--- src/rtl/tmr_mult_pkg.sv ---
// tmr_mult_pkg: default geometry and saturation constant shared by the
// triple-redundant sign-magnitude multiplier.
`default_nettype none

package tmr_mult_pkg;

  localparam int DEF_WIDTH     = 16;
  localparam int DEF_INT_BITS  = 6;
  localparam int DEF_FRAC_BITS = 10;
  localparam int DEF_STAGES    = 2;
  localparam int DEF_CNT_W     = 8;

  // Largest magnitude representable in a default-width word.
  localparam logic [DEF_WIDTH-2:0] DEF_MAX_MAG = {(DEF_WIDTH-1){1'b1}};

endpackage

`default_nettype wire

--- src/rtl/sm_mult_core.sv ---
// sm_mult_core: one pipelined sign-magnitude fixed-point multiplier replica
// with saturation, +0 normalisation and an LSB fault-injection hook.
`default_nettype none

module sm_mult_core
  import tmr_mult_pkg::*;
#(
  parameter int WIDTH     = DEF_WIDTH,
  parameter int FRAC_BITS = DEF_FRAC_BITS,
  parameter int STAGES    = DEF_STAGES
) (
  input  logic             clk,
  input  logic             rst_n,
  input  logic             en,
  input  logic [WIDTH-1:0] a,
  input  logic [WIDTH-1:0] b,
  input  logic             fault,
  output logic [WIDTH:0]   q
);

  localparam int MW = WIDTH - 1;
  localparam int PW = 2 * MW;
  localparam logic [MW-1:0] MAX_MAG = {MW{1'b1}};

  logic [MW-1:0]              mag_a;
  logic [MW-1:0]              mag_b;
  logic [PW-1:0]              prod;
  logic [PW-1:0]              shifted;
  logic                       ovf_c;
  logic [MW-1:0]              mag_c;
  logic                       sign_c;
  logic [WIDTH-1:0]           res_c;
  logic [STAGES-1:0][WIDTH:0] stage_q;
  logic [STAGES-1:0][WIDTH:0] stage_d;

  always_comb begin
    mag_a   = a[MW-1:0];
    mag_b   = b[MW-1:0];
    prod    = PW'(mag_a) * PW'(mag_b);
    shifted = prod >> FRAC_BITS;
    ovf_c   = shifted > PW'(MAX_MAG);
    mag_c   = ovf_c ? MAX_MAG : shifted[MW-1:0];
    // Sign is dropped on a zero magnitude so -0 never leaves the core.
    sign_c  = (a[WIDTH-1] ^ b[WIDTH-1]) && (mag_c != '0);
    res_c   = {sign_c, mag_c};
    res_c[0] = res_c[0] ^ fault;

    stage_d = stage_q;
    if (en) begin
      stage_d[0] = {ovf_c, res_c};
      for (int i = 1; i < STAGES; i++) begin
        stage_d[i] = stage_q[i-1];
      end
    end
  end

  always_ff @(posedge clk) begin
    if (!rst_n) begin
      stage_q <= '0;
    end else begin
      stage_q <= stage_d;
    end
  end

  assign q = stage_q[STAGES-1];

endmodule

`default_nettype wire

--- src/rtl/tmr_pipe_multiplier.sv ---
// tmr_pipe_multiplier: three lockstep multiplier replicas behind a valid/ready
// pipeline, with bitwise majority voting and a saturating disagreement counter.
`default_nettype none

module tmr_pipe_multiplier
  import tmr_mult_pkg::*;
#(
  parameter int WIDTH     = DEF_WIDTH,
  parameter int INT_BITS  = DEF_INT_BITS,
  parameter int FRAC_BITS = DEF_FRAC_BITS,
  parameter int STAGES    = DEF_STAGES,
  parameter int CNT_W     = DEF_CNT_W
) (
  input  logic             clk,
  input  logic             rst_n,
  input  logic             in_valid,
  output logic             in_ready,
  input  logic [WIDTH-1:0] a,
  input  logic [WIDTH-1:0] b,
  input  logic [2:0]       fault_inj,
  output logic             out_valid,
  input  logic             out_ready,
  output logic [WIDTH-1:0] result,
  output logic             ovf,
  output logic             invalid,
  output logic [CNT_W-1:0] err_cnt
);

  if (WIDTH != INT_BITS + FRAC_BITS) begin : g_bad_width
    $error("tmr_pipe_multiplier: WIDTH must equal INT_BITS + FRAC_BITS");
  end
  if (STAGES < 1 || STAGES > 4) begin : g_bad_stages
    $error("tmr_pipe_multiplier: STAGES must be within 1..4");
  end

  logic                   advance;
  logic [STAGES-1:0]      valid_q;
  logic [STAGES-1:0]      valid_d;
  logic [CNT_W-1:0]       err_cnt_q;
  logic [CNT_W-1:0]       err_cnt_d;
  logic [2:0][WIDTH:0]    rep_q;
  logic [WIDTH:0]         voted;
  logic                   disagree;

  // A held output freezes the whole pipe, bubbles included.
  assign out_valid = valid_q[STAGES-1];
  assign in_ready  = !(out_valid && !out_ready);
  assign advance   = in_ready;

  for (genvar i = 0; i < 3; i++) begin : g_replica
    sm_mult_core #(
      .WIDTH     (WIDTH),
      .FRAC_BITS (FRAC_BITS),
      .STAGES    (STAGES)
    ) u_core (
      .clk   (clk),
      .rst_n (rst_n),
      .en    (advance),
      .a     (a),
      .b     (b),
      .fault (fault_inj[i]),
      .q     (rep_q[i])
    );
  end

  always_comb begin
    voted    = (rep_q[0] & rep_q[1]) | (rep_q[0] & rep_q[2]) | (rep_q[1] & rep_q[2]);
    disagree = (rep_q[0] != rep_q[1]) || (rep_q[0] != rep_q[2]);

    valid_d = valid_q;
    if (advance) begin
      valid_d[0] = in_valid;
      for (int i = 1; i < STAGES; i++) begin
        valid_d[i] = valid_q[i-1];
      end
    end

    err_cnt_d = err_cnt_q;
    if (out_valid && out_ready && disagree && (err_cnt_q != {CNT_W{1'b1}})) begin
      err_cnt_d = err_cnt_q + CNT_W'(1);
    end
  end

  always_ff @(posedge clk) begin
    if (!rst_n) begin
      valid_q   <= '0;
      err_cnt_q <= '0;
    end else begin
      valid_q   <= valid_d;
      err_cnt_q <= err_cnt_d;
    end
  end

  assign result  = voted[WIDTH-1:0];
  assign ovf     = voted[WIDTH];
  assign invalid = disagree;
  assign err_cnt = err_cnt_q;

endmodule

`default_nettype wire

--- config.mk ---
export PLATFORM = ihp-sg13g2
export DESIGN_NAME = tmr_pipe_multiplier
export DESIGN_NICKNAME = d
export VERILOG_FILES = /design/src/rtl/tmr_mult_pkg.sv /design/src/rtl/sm_mult_core.sv /design/src/rtl/tmr_pipe_multiplier.sv
export SDC_FILE = /design/constraint.sdc
export NUM_CORES = 1
export LEC_CHECK = 0
export ABC_AREA = 0
export BUFFER_PORTS_ARGS = -buffer_cell sg13g2_buf_2
export CORE_MARGIN = 20
export CORE_UTILIZATION = 40
export CTS_CLUSTER_SIZE = 6
export DETAILED_ROUTE_END_ITERATION = 8
export MAX_ROUTING_LAYER = Metal4
export PLACE_DENSITY = 0.61
export SLEW_MARGIN = 20
export SYNTH_ARGS = -nofsm -noshare
export SYNTH_HDL_FRONTEND = slang
export SYNTH_SLANG_ARGS = --single-unit
--- constraint.sdc ---
create_clock -name clk -period 8.8 [get_ports clk]
set_input_delay 1.76 -clock clk [delete_from_list [all_inputs] [get_ports clk]]
set_output_delay 1.76 -clock clk [all_outputs]
set_load 0.1 [all_outputs]
==> results of run 1 <==
==> per-layer routing <==
layer	part of all wire, %	vias to the layer above	wire (um)	GRT usage [%]
Metal5	0	-	0	-
Metal4	1.5	0	664	0
Metal3	48	147	20700	12.6
Metal2	50	5444	21600	16.8
Metal1	-	6556	-	-
==> power by group <==
group	total [uW]	switching, uW	internal, uW
clock	128	51.1	75.1
combinational	2320	1400	919
sequential	386	17.9	368
total	2830	1460	1360
==> flip-flops by register name, summed over array words and instances (netlist names) <==
register	count
g_replica.u_core.q	19
g_replica.u_core.stage_q	19
err_cnt	8
valid_q	2
==> worst max-delay path, cell delays in order <==
cell and delay [ps]:
buf_2 80, buf_1 140, buf_1 180, buf_1 180, nand2_1 130, xnor2_1 130, xnor2_1 170, xnor2_1 170
xor2_1 230, nand4_1 180, nor2b_1 120, a221oi_1 320, nor4_1 120, nor4_1 210, xnor2_1 230, o21ai_1 170
a22oi_1 90, o21ai_1 120, nand3_1 140, buf_1 160, nand2b_1 110, a22oi_1 100, o21ai_1 160, a21oi_2 140
nand2_1 190, or4_1 200, nor4_1 170, a221oi_1 100
==> placed cells by master (no fill, tap or decap), types with 8 or more instances in the layout <==
cell type	instances
inv_1	50
nand3_1	37
mux2_1	11
tiehi	48
nand3b_1	10
dfrbpq_1	48
buf_2	66
or2_1	59
nand4_1	43
a21o_1	42
nor4_1	14
nand2b_1	42
a21oi_2	8
nand2_1	381
a22oi_1	50
nor3_1	22
buf_8	9
and3_1	12
a221oi_1	27
nor2_1	141
o21ai_1	176
buf_1	108
a21oi_1	127
nor2b_1	28
xnor2_1	264
and2_1	65
xor2_1	96
==> cell families after synthesis <==
logic type             Yosys count  share of synthesized area [%]
AO/OA/AOI/OAI                  430                           19.6
flip-flops                      48                           10.7
other                            1                         0.0329
buffers and inverters          252                           11.8
AND/OR/NAND/NOR                880                           33.3
XOR/XNOR                       360                           23.7
multiplexers                    11                          0.905
==> layout make-up <==
class	instances	area, um^2	area share, %
Clock buffer	9	212	0.980
Sequential cell	48	2350	10.9
Tie cell	48	348	1.61
Multi-Input combinational cell	1681	17100	78.9
Inverter	50	272	1.26
Timing Repair Buffer	174	1380	6.38
==> final timing paths <==
| check | end | slack, ps | cells after the start |
|---|---|---|---|
| hold reg to reg | g_replica[2].u_core.q[8] | 290 | 2 |
| setup reg to reg | g_replica[0].u_core.stage_q[4] | 7380 | 8 |
| setup / recovery | g_replica[0].u_core.stage_q[15] | 2650 | 28 |
| hold / removal | g_replica[2].u_core.q[8] | 290 | 2 |
==> Yosys cell counts (11+ instances only) <==
cell	number	area, um^2
buf_4	24	348
nor4_1	14	152
o21ai_1	176	1600
and2_1	65	590
a21o_1	42	533
inv_1	50	272
nor2_1	141	1020
a21oi_1	127	1150
buf_1	93	675
nand4_1	43	468
or2_1	59	535
buf_8	34	802
nor2b_1	28	254
nor3_1	22	200
a22oi_1	50	542
nand2_1	381	2770
nand2b_1	42	381
buf_2	50	454
and3_1	12	152
nand3_1	37	336
xnor2_1	264	3830
mux2_1	11	200
dfrbpq_1	48	2350
xor2_1	96	1390
a221oi_1	27	392
==> through the flow <==
step | setup WS (ps) | cell area [um^2] | power (uW)
floorplan | 3620 | 22400 | 2420
global placement | 2650 | 21500 | 2660
detailed placement | 2500 | 21500 | 2710
CTS | 2680 | 21700 | 2840
global route | 2220 | 21700 | 3120
finish | 2650 | 21700 | 2830
==> reports/metrics.yaml, run 1 <==
sta:
  finalSetupViolations: 0
  report.final.hold_viol_count: 0
  final_setup_skew_ps: 1.50
  hold_ws_ps: 291
  drv_slew: 0
  drv_fanout: 0
  clock.fmax_mhz: 162
  rsz_0062_raised_after_global_routing: "no"
  final_min_period_over_clock_period_pct: 69.9
  tightest_slew_ps: 482
  fin_crit_ps: 6150
  slew_headroom_pct: 80.8
  setup_tns_ps: 0
final_layout:
  area_growth_from_synthesis_to_layout_pct: -1.76
  num-nets-final: 2051
  filler_instances: 3599
  layout.core_utilization_pct: 40.1
  post_layout_nonfiller_instances: 2010
  layout_cell_share_with_drive_strength_beyond_1_pct: 4.53
  antennaDiodeCount: 0
outcome:
  status: "completed"
clock_tree:
  postCtsSetupBuffers: 0
  latest_clock_arrival_within_the_worst_skew_pair_ps: 170
  tritoncts.num_buffers: 9
  clk_buf_depth: 2
  clockRootBuffer: "buf_8"
  clock_pin_slew_on_the_worst_setup_and_hold_paths_ps: 30
  clock_sink_count: 48
  cts-hold-fix-buffers: 0
  cts.repair.resized: 0
  cts_tree: "built"
  h_tree_depth_reported_by_cts: 3
die:
  die_y_um: 275
  core-area_um2: 54000
  num_io_pins: 67
  die_w_um: 275
  floorplan.rows: 61
  number_of_well_taps: 0
  initial_core_util_pct: 40.8
  dieArea_um2: 75500
worst_setup_path:
  worstSetupPathType: "input pin to flop"
  critPathRequiredTime_ps: 8840
  crit_fanout: 8
  endpoint_type_of_the_worst_setup_path: "flop"
  startpoint_type: "input pin"
  r2r_start: "valid_q[1]"
  crit_start: "b[4]"
  cp.arrival_ps: 6190
grt:
  first_global_vias: 12100
  grt_first_pass_wirelength_mm: 70.0
  grt_remaining_overflow: 0
  grt_total_usage_pct: 10.1
  pin_count_of_the_biggest_net_entering_global_routing: 9
  antenna_found_initial: 0
drt:
  drt_first_iter_violations: 575
  ant_nets: 0
  via_per_inst: 6.04
  dr_total_vias: 12100
  totalWireLength_mm: 43.0
  drt_pass_1_iters: 5
  route.detailed.wl_per_inst_um: 21.4
  drt_drc: 0
synth:
  synth-seq-area-share_pct: 10.7
  synth_flop_cell: "dfrbpq_1"
  yosys.cell_types.count: 38
  mappedNetlistArea_um2: 22100
  ys_seq_elements: 48
  synth_cells: 1982
  synth_warnings: 1
  avgSynthCellArea_um2: 11.1
place:
  gpl.final_weighted_congestion: 0.648
  dp_hpwl_mm: 36.6
  port_buffers: 66
  placed_cells: 2001
min_path:
  hold_class: "flop to flop"
  startpoint_of_the_lowest_slack_hold_path: "g_replica[2].u_core.q[8]"
power_and_ir_drop:
  reported_leakage_power_uw: 2.08
  worst_ir_drop_vdd_uv: 4410
  powerDensity_nw_per_um2: 131
run:
  maxCapViolations: 0
Power figures use the tool's default switching activity.
==> run 2, diff against run 1 <==
--- a/config.mk
+++ b/config.mk
@@ -12,7 +12,7 @@
 export CTS_CLUSTER_SIZE = 6
 export DETAILED_ROUTE_END_ITERATION = 8
 export MAX_ROUTING_LAYER = Metal4
-export PLACE_DENSITY = 0.61
+export PLACE_DENSITY = 0.63
 export SLEW_MARGIN = 20
 export SYNTH_ARGS = -nofsm -noshare
 export SYNTH_HDL_FRONTEND = slang
==> constraint.sdc (replaced) <==
create_clock -name clk -period 5.4 [get_ports clk]
set_input_delay 1.08 -clock clk [delete_from_list [all_inputs] [get_ports clk]]
set_output_delay 1.08 -clock clk [all_outputs]
set_load 0.1 [all_outputs]
==> reports/metrics.yaml, run 2 (synthesized netlist as in run 1, its figures left out) <==
outcome:
  status: "completed"
place:
  placed_cells: 2037
  gpl.final_weighted_congestion: 0.649
  dp_hpwl_mm: 36.9
  port_buffers: 66
sta:
  report.final.hold_viol_count: 0
  tightest_slew_ps: 415
  clock.fmax_mhz: 201
  fin_crit_ps: 4970
  drv_fanout: 0
  drv_slew: 0
  final_min_period_over_clock_period_pct: 92.0
  final_setup_skew_ps: 1.46
  slew_headroom_pct: 83.4
  finalSetupViolations: 0
power_and_ir_drop:
  power_report.internal_total_uw: 2320
  power_frac_seq_pct: 13.3
  switching_share_pct: 51.0
  reported_leakage_power_uw: 2.06
  p_comb_share_pct: 82.3
  clkPwrFrac_pct: 4.3
  power.switching_uw: 2420
  worst_ir_drop_vdd_uv: 11300
  powerDensity_nw_per_um2: 214
worst_setup_path:
  crit_fanout: 8
  cp_num_buf_inv: 4
  critPathRequiredTime_ps: 5430
  worstSetupPathType: "input pin to flop"
  endpoint_type_of_the_worst_setup_path: "flop"
  cp_slowest_cell: "nor4_1"
  cp_top_family: "simple AND/OR/NAND/NOR gates"
  cpMostUsedCell: "xnor2_1"
  cp.arrival_ps: 5000
  cpPeakStageDelay_ps: 260
  startpoint_type: "input pin"
final_layout:
  area_growth_from_synthesis_to_layout_pct: 0.444
  layout_cell_share_with_drive_strength_beyond_1_pct: 4.97
  layout.cells.most_common: "nand2_1"
  layout.core_utilization_pct: 41.0
  most_frequent_cells_in_the_layout: "nand2_1, xnor2_1, o21ai_1, buf_1, nor2_1"
  filler_instances: 3605
  num-nets-final: 2115
  post_layout_nonfiller_instances: 2074
  antennaDiodeCount: 0
drt:
  ant_nets: 0
  route.detailed.wl_per_inst_um: 20.9
  via_per_inst: 5.95
  dr_total_vias: 12300
  drt_drc: 0
  drt_first_iter_violations: 510
  totalWireLength_mm: 43.4
  drt_pass_1_iters: 4
grt:
  grt_total_usage_pct: 10.1
  antenna_found_initial: 0
  grt_first_pass_wirelength_mm: 70.7
  first_global_vias: 12400
  pin_count_of_the_biggest_net_entering_global_routing: 9
  grt_remaining_overflow: 0
clock_tree:
  clockRootBuffer: "buf_8"
  clock_pin_slew_on_the_worst_setup_and_hold_paths_ps: 30
  clock_sink_count: 48
  cts-hold-fix-buffers: 0
  latest_clock_arrival_within_the_worst_skew_pair_ps: 170
  clk_buf_depth: 2
  tritoncts.num_buffers: 9
  cts_tree: "built"
  h_tree_depth_reported_by_cts: 3
die:
  die_y_um: 275
  initial_core_util_pct: 40.8
  core-area_um2: 54000
  num_io_pins: 67
  number_of_well_taps: 0
  floorplan.rows: 61
  die_w_um: 275
  dieArea_um2: 75500
min_path:
  hold_class: "flop to flop"
run:
  maxCapViolations: 0
[run 2: path summary, 6_finish.rpt]
check | start | to | slack (ps) | depth (start not counted)
setup / recovery | b[4] | g_replica[0].u_core.stage_q[15] | 430 | 28
hold / removal | g_replica[2].u_core.q[13] | g_replica[2].u_core.q[13] | 290 | 2
setup reg to reg | valid_q[1] | g_replica[0].u_core.stage_q[15] | 3890 | 9
hold reg to reg | g_replica[2].u_core.q[13] | g_replica[2].u_core.q[13] | 290 | 2
[run 2: metal layers]
metal | global-route usage, % | wire [um]
Metal2 | 16.9 | 21800
Metal3 | 12.8 | 20700
Metal4 | 0.00567 | 848
Metal5 | - | 0
[run 2: layout make-up]
| type | instances | area (um^2) | share of cell area [%] |
|---|---|---|---|
| Tie cell | 48 | 348 | 1.57 |
| Clock buffer | 9 | 212 | 0.958 |
| Sequential cell | 48 | 2350 | 10.6 |
| Inverter | 50 | 272 | 1.23 |
| Timing Repair Buffer | 238 | 1870 | 8.44 |
| Multi-Input combinational cell | 1681 | 17100 | 77.2 |
[run 2: power by group through the flow]
stage	clock network (uW)	logic, uW	registers [uW]
floorplan	0	3310	630
global placement	0	3740	635
detailed placement	0	3800	637
CTS	209	3810	634
global route	220	4370	641
finish	205	3900	631
[run 2: through the flow]
step / worst slack (ps) / cell area [um^2] / hold WS (ps) / power, uW / setup TNS (ps)
after floorplan: 896 / 22400 / 270 / 3940 / 0
after global placement: 200 / 21700 / 281 / 4380 / 0
after detailed placement: -30.7 / 21700 / 285 / 4440 / -30.7
after CTS: 148 / 21900 / 293 / 4660 / 0
after global routing: -6.23 / 22200 / 306 / 5230 / -6.23
final: 430 / 22200 / 290 / 4740 / 0
[run 2: what timing repair did]
item                       in CTS  in global routing
setup endpoints to repair       0                 10
gates resized for setup         0                  1
setup buffers                   0                 28
[run 2: worst register-to-register path, stage by stage, from the launching register on]
cell and delay (ps):
dfrbpq_1 180, nor2b_1 90, buf_1 140, nand3_1 90, nand3_1 110, a21oi_1 120
nand4_1 160, or4_1 230, nor4_1 160, a221oi_1 100
==> run 3, diff against run 2 <==
--- a/config.mk
+++ b/config.mk
@@ -12,8 +12,9 @@
 export CTS_CLUSTER_SIZE = 6
 export DETAILED_ROUTE_END_ITERATION = 8
 export MAX_ROUTING_LAYER = Metal4
-export PLACE_DENSITY = 0.63
+export PLACE_DENSITY = 0.62
 export SLEW_MARGIN = 20
 export SYNTH_ARGS = -nofsm -noshare
 export SYNTH_HDL_FRONTEND = slang
+export SYNTH_HIERARCHICAL = 1
 export SYNTH_SLANG_ARGS = --single-unit
==> reports/metrics.yaml, run 3 <==
synth:
  synth_commonest_cells: "nand2_1, xnor2_1, o21ai_1, a21oi_1, nor2_1"
  synth_cells: 6327
  ys_seq_elements: 112
  synth_flop_cell: "dfrbpq_1"
  yosys-mux-area-fraction_pct: 1.24
  mappedNetlistArea_um2: 68800
  synth_comb_area_leader: "simple AND/OR/NAND/NOR gates"
  post-synth-top-count-cell: "nand2_1"
  avgSynthCellArea_um2: 10.9
  synth.largest_area_cell: "xnor2_1"
  synth_area_leaders: "xnor2_1, nand2_1, dfrbpq_1, o21ai_1, xor2_1"
  yosys.cell_types.count: 38
  synth-compound-area-share_pct: 20.4
  netlist.area_leader.share_pct: 17.0
  synth_warnings: 6
  xor_xnor_share_of_the_synthesized_area_pct: 23.9
  synth-seq-area-share_pct: 7.98
  synth_simple_gate_area_share_pct: 35.8
final_layout:
  num-nets-final: 6644
  area_growth_from_synthesis_to_layout_pct: 2.78
  sequential_area_um2: 5490
  most_frequent_cells_in_the_layout: "nand2_1, xnor2_1, o21ai_1, buf_1, a21oi_1"
  post_layout_nonfiller_instances: 6603
  layout.cell_area.non_filler_um2: 70700
  multi_input_gate_area_in_the_final_layout_um2: 56000
  layout_cell_share_with_drive_strength_beyond_1_pct: 4.79
  filler_instances: 11400
  layout.cells.most_common: "nand2_1"
  antennaDiodeCount: 0
drt:
  totalWireLength_mm: 154
  dr_total_vias: 41200
  wl_metal2_mm: 80.6
  route.detailed.wl_per_inst_um: 23.3
  drt_first_iter_violations: 2004
  via_per_inst: 6.24
  wl_metal4_mm: 6.34
  drt_pass_1_iters: 5
  ant_nets: 0
  route.metal3.wl_mm: 66.8
  drt_drc: 0
sta:
  final_min_period_over_clock_period_pct: 95.0
  report.final.hold_viol_count: 0
  tightest_slew_ps: 397
  clock.fmax_mhz: 195
  drv_slew: 0
  hold_ws_ps: 288
  final_setup_skew_ps: 7.90
  drv_fanout: 1
  slew_headroom_pct: 84.2
  fin_crit_ps: 5130
  finalSetupViolations: 0
grt:
  pin_count_of_the_biggest_net_entering_global_routing: 17
  grt_remaining_overflow: 0
  antenna_found_initial: 0
  grt_first_pass_wirelength_mm: 240
  first_global_vias: 39200
  grt_total_usage_pct: 12.7
die:
  dieArea_um2: 207000
  number_of_well_taps: 0
  die_w_um: 455
  floorplan.rows: 109
  die_y_um: 455
  initial_core_util_pct: 40.3
  core-area_um2: 171000
  num_io_pins: 67
place:
  gpl.final_weighted_congestion: 0.600
  dp_hpwl_mm: 130
  port_buffers: 66
  dpl-instance-area_um2: 68800
  placed_cells: 6462
worst_setup_path:
  r2r_start: "valid_q[1]"
  crit_start: "a[9]"
  critPathRequiredTime_ps: 5490
  cp_num_buf_inv: 9
  cp_slowest_cell: "xor2_1"
  cpPeakStageDelay_ps: 230
  worstSetupPathType: "input pin to flop"
  startpoint_type: "input pin"
  cp.arrival_ps: 5220
  crit_fanout: 8
  cpMostUsedCell: "buf_2"
  cp_top_family: "buffers and inverters"
  endpoint_type_of_the_worst_setup_path: "flop"
power_and_ir_drop:
  reported_leakage_power_uw: 6.47
  total_power_uw: 14800
  worst_ir_drop_vdd_uv: 11300
  powerDensity_nw_per_um2: 210
min_path:
  startpoint_of_the_lowest_slack_hold_path: "g_replica[0].u_core/stage_q[16]"
  hold_class: "flop to flop"
clock_tree:
  clockRootBuffer: "buf_16"
  h_tree_depth_reported_by_cts: 4
  cts_tree: "built"
  tritoncts.num_buffers: 17
  latest_clock_arrival_within_the_worst_skew_pair_ps: 220
  clock_sink_count: 112
  clock_pin_slew_on_the_worst_setup_and_hold_paths_ps: 30
  clk_buf_depth: 2
outcome:
  failed_checks: "fanout limit"
  status: "complete, but fails checks"
run:
  maxCapViolations: 0
-- run 3: cell count changes in the layout (fill, tap and decap cells not counted), sizes merged, moves of 130 or more --
cell   before   now
and2       65   224
nand4      43   173
xnor2     264   804
o21ai     176   574
xor2       96   329
or2        59   205
nor2      142   369
a21oi     135   406
nand2     384  1220
buf       247   788
-- run 3: layout make-up --
type / count / share of cell area (%)
flip-flops and latches: 112 / 7.76
repair buffers: 771 / 9.67
clock buffers: 17 / 1.09
multi-input cells: 5450 / 79.2
tie cells: 112 / 1.15
inverters: 141 / 1.09
-- run 3: per-layer routing --
| layer | GRT usage [%] | vias up | share of wire, % |
|---|---|---|---|
| Metal5 | - | - | 0 |
| Metal4 | 0.102 | 0 | 4.1 |
| Metal3 | 14.8 | 1078 | 43 |
| Metal2 | 22.6 | 18500 | 52 |
| Metal1 | - | 21600 | - |
-- run 3: power by group --
part | internal [uW] | switching [uW] | total, uW
Combinational | 5040 | 7480 | 12500
Sequential | 1470 | 154 | 1620
Clock | 454 | 235 | 695
-- run 3: kinds of logic after synthesis --
logic type	count (synthesis)
compound gates	1393
simple gates	2877
flops	112
buf+inv	761
mux	47
other cells	4
xor+xnor	1133
-- run 3: timing repair --
action | in CTS | in global routing
endpoints found under the setup margin | 0 | 51
hold buffers | 0 | 0
resized for setup | 0 | 29
setup buffers | 0 | 124
-- run 3: per-stage QoR --
step,utilization [%],setup WS [ps],TNS (ps)
floorplan,-,915,0
global placement,40.3,-130,-1840
detailed placement,40.3,-225,-4810
CTS,40.8,16.4,0
global route,41.4,-54.7,-634
finish,41.4,270,0
-- run 3: final timing paths --
check	slack, ps	endpoint	cells after the start
worst max-delay path	270	g_replica[1].u_core/stage_q[8]	32
worst min-delay path	290	g_replica[0].u_core/q[16]	2
worst max register to register	3400	g_replica[2].u_core/q[16]	11
worst min register to register	290	g_replica[0].u_core/q[16]	2
-- run 3: worst reg2reg max path: stages (launching register included) --
cell      delay [ps]
dfrbpq_1         190
nand2b_1         150
buf_1            150
buf_1            150
buf_1            190
inv_1            180
buf_1            170
buf_1            180
buf_1            160
buf_1            180
nand2_1           80
a21oi_1           90
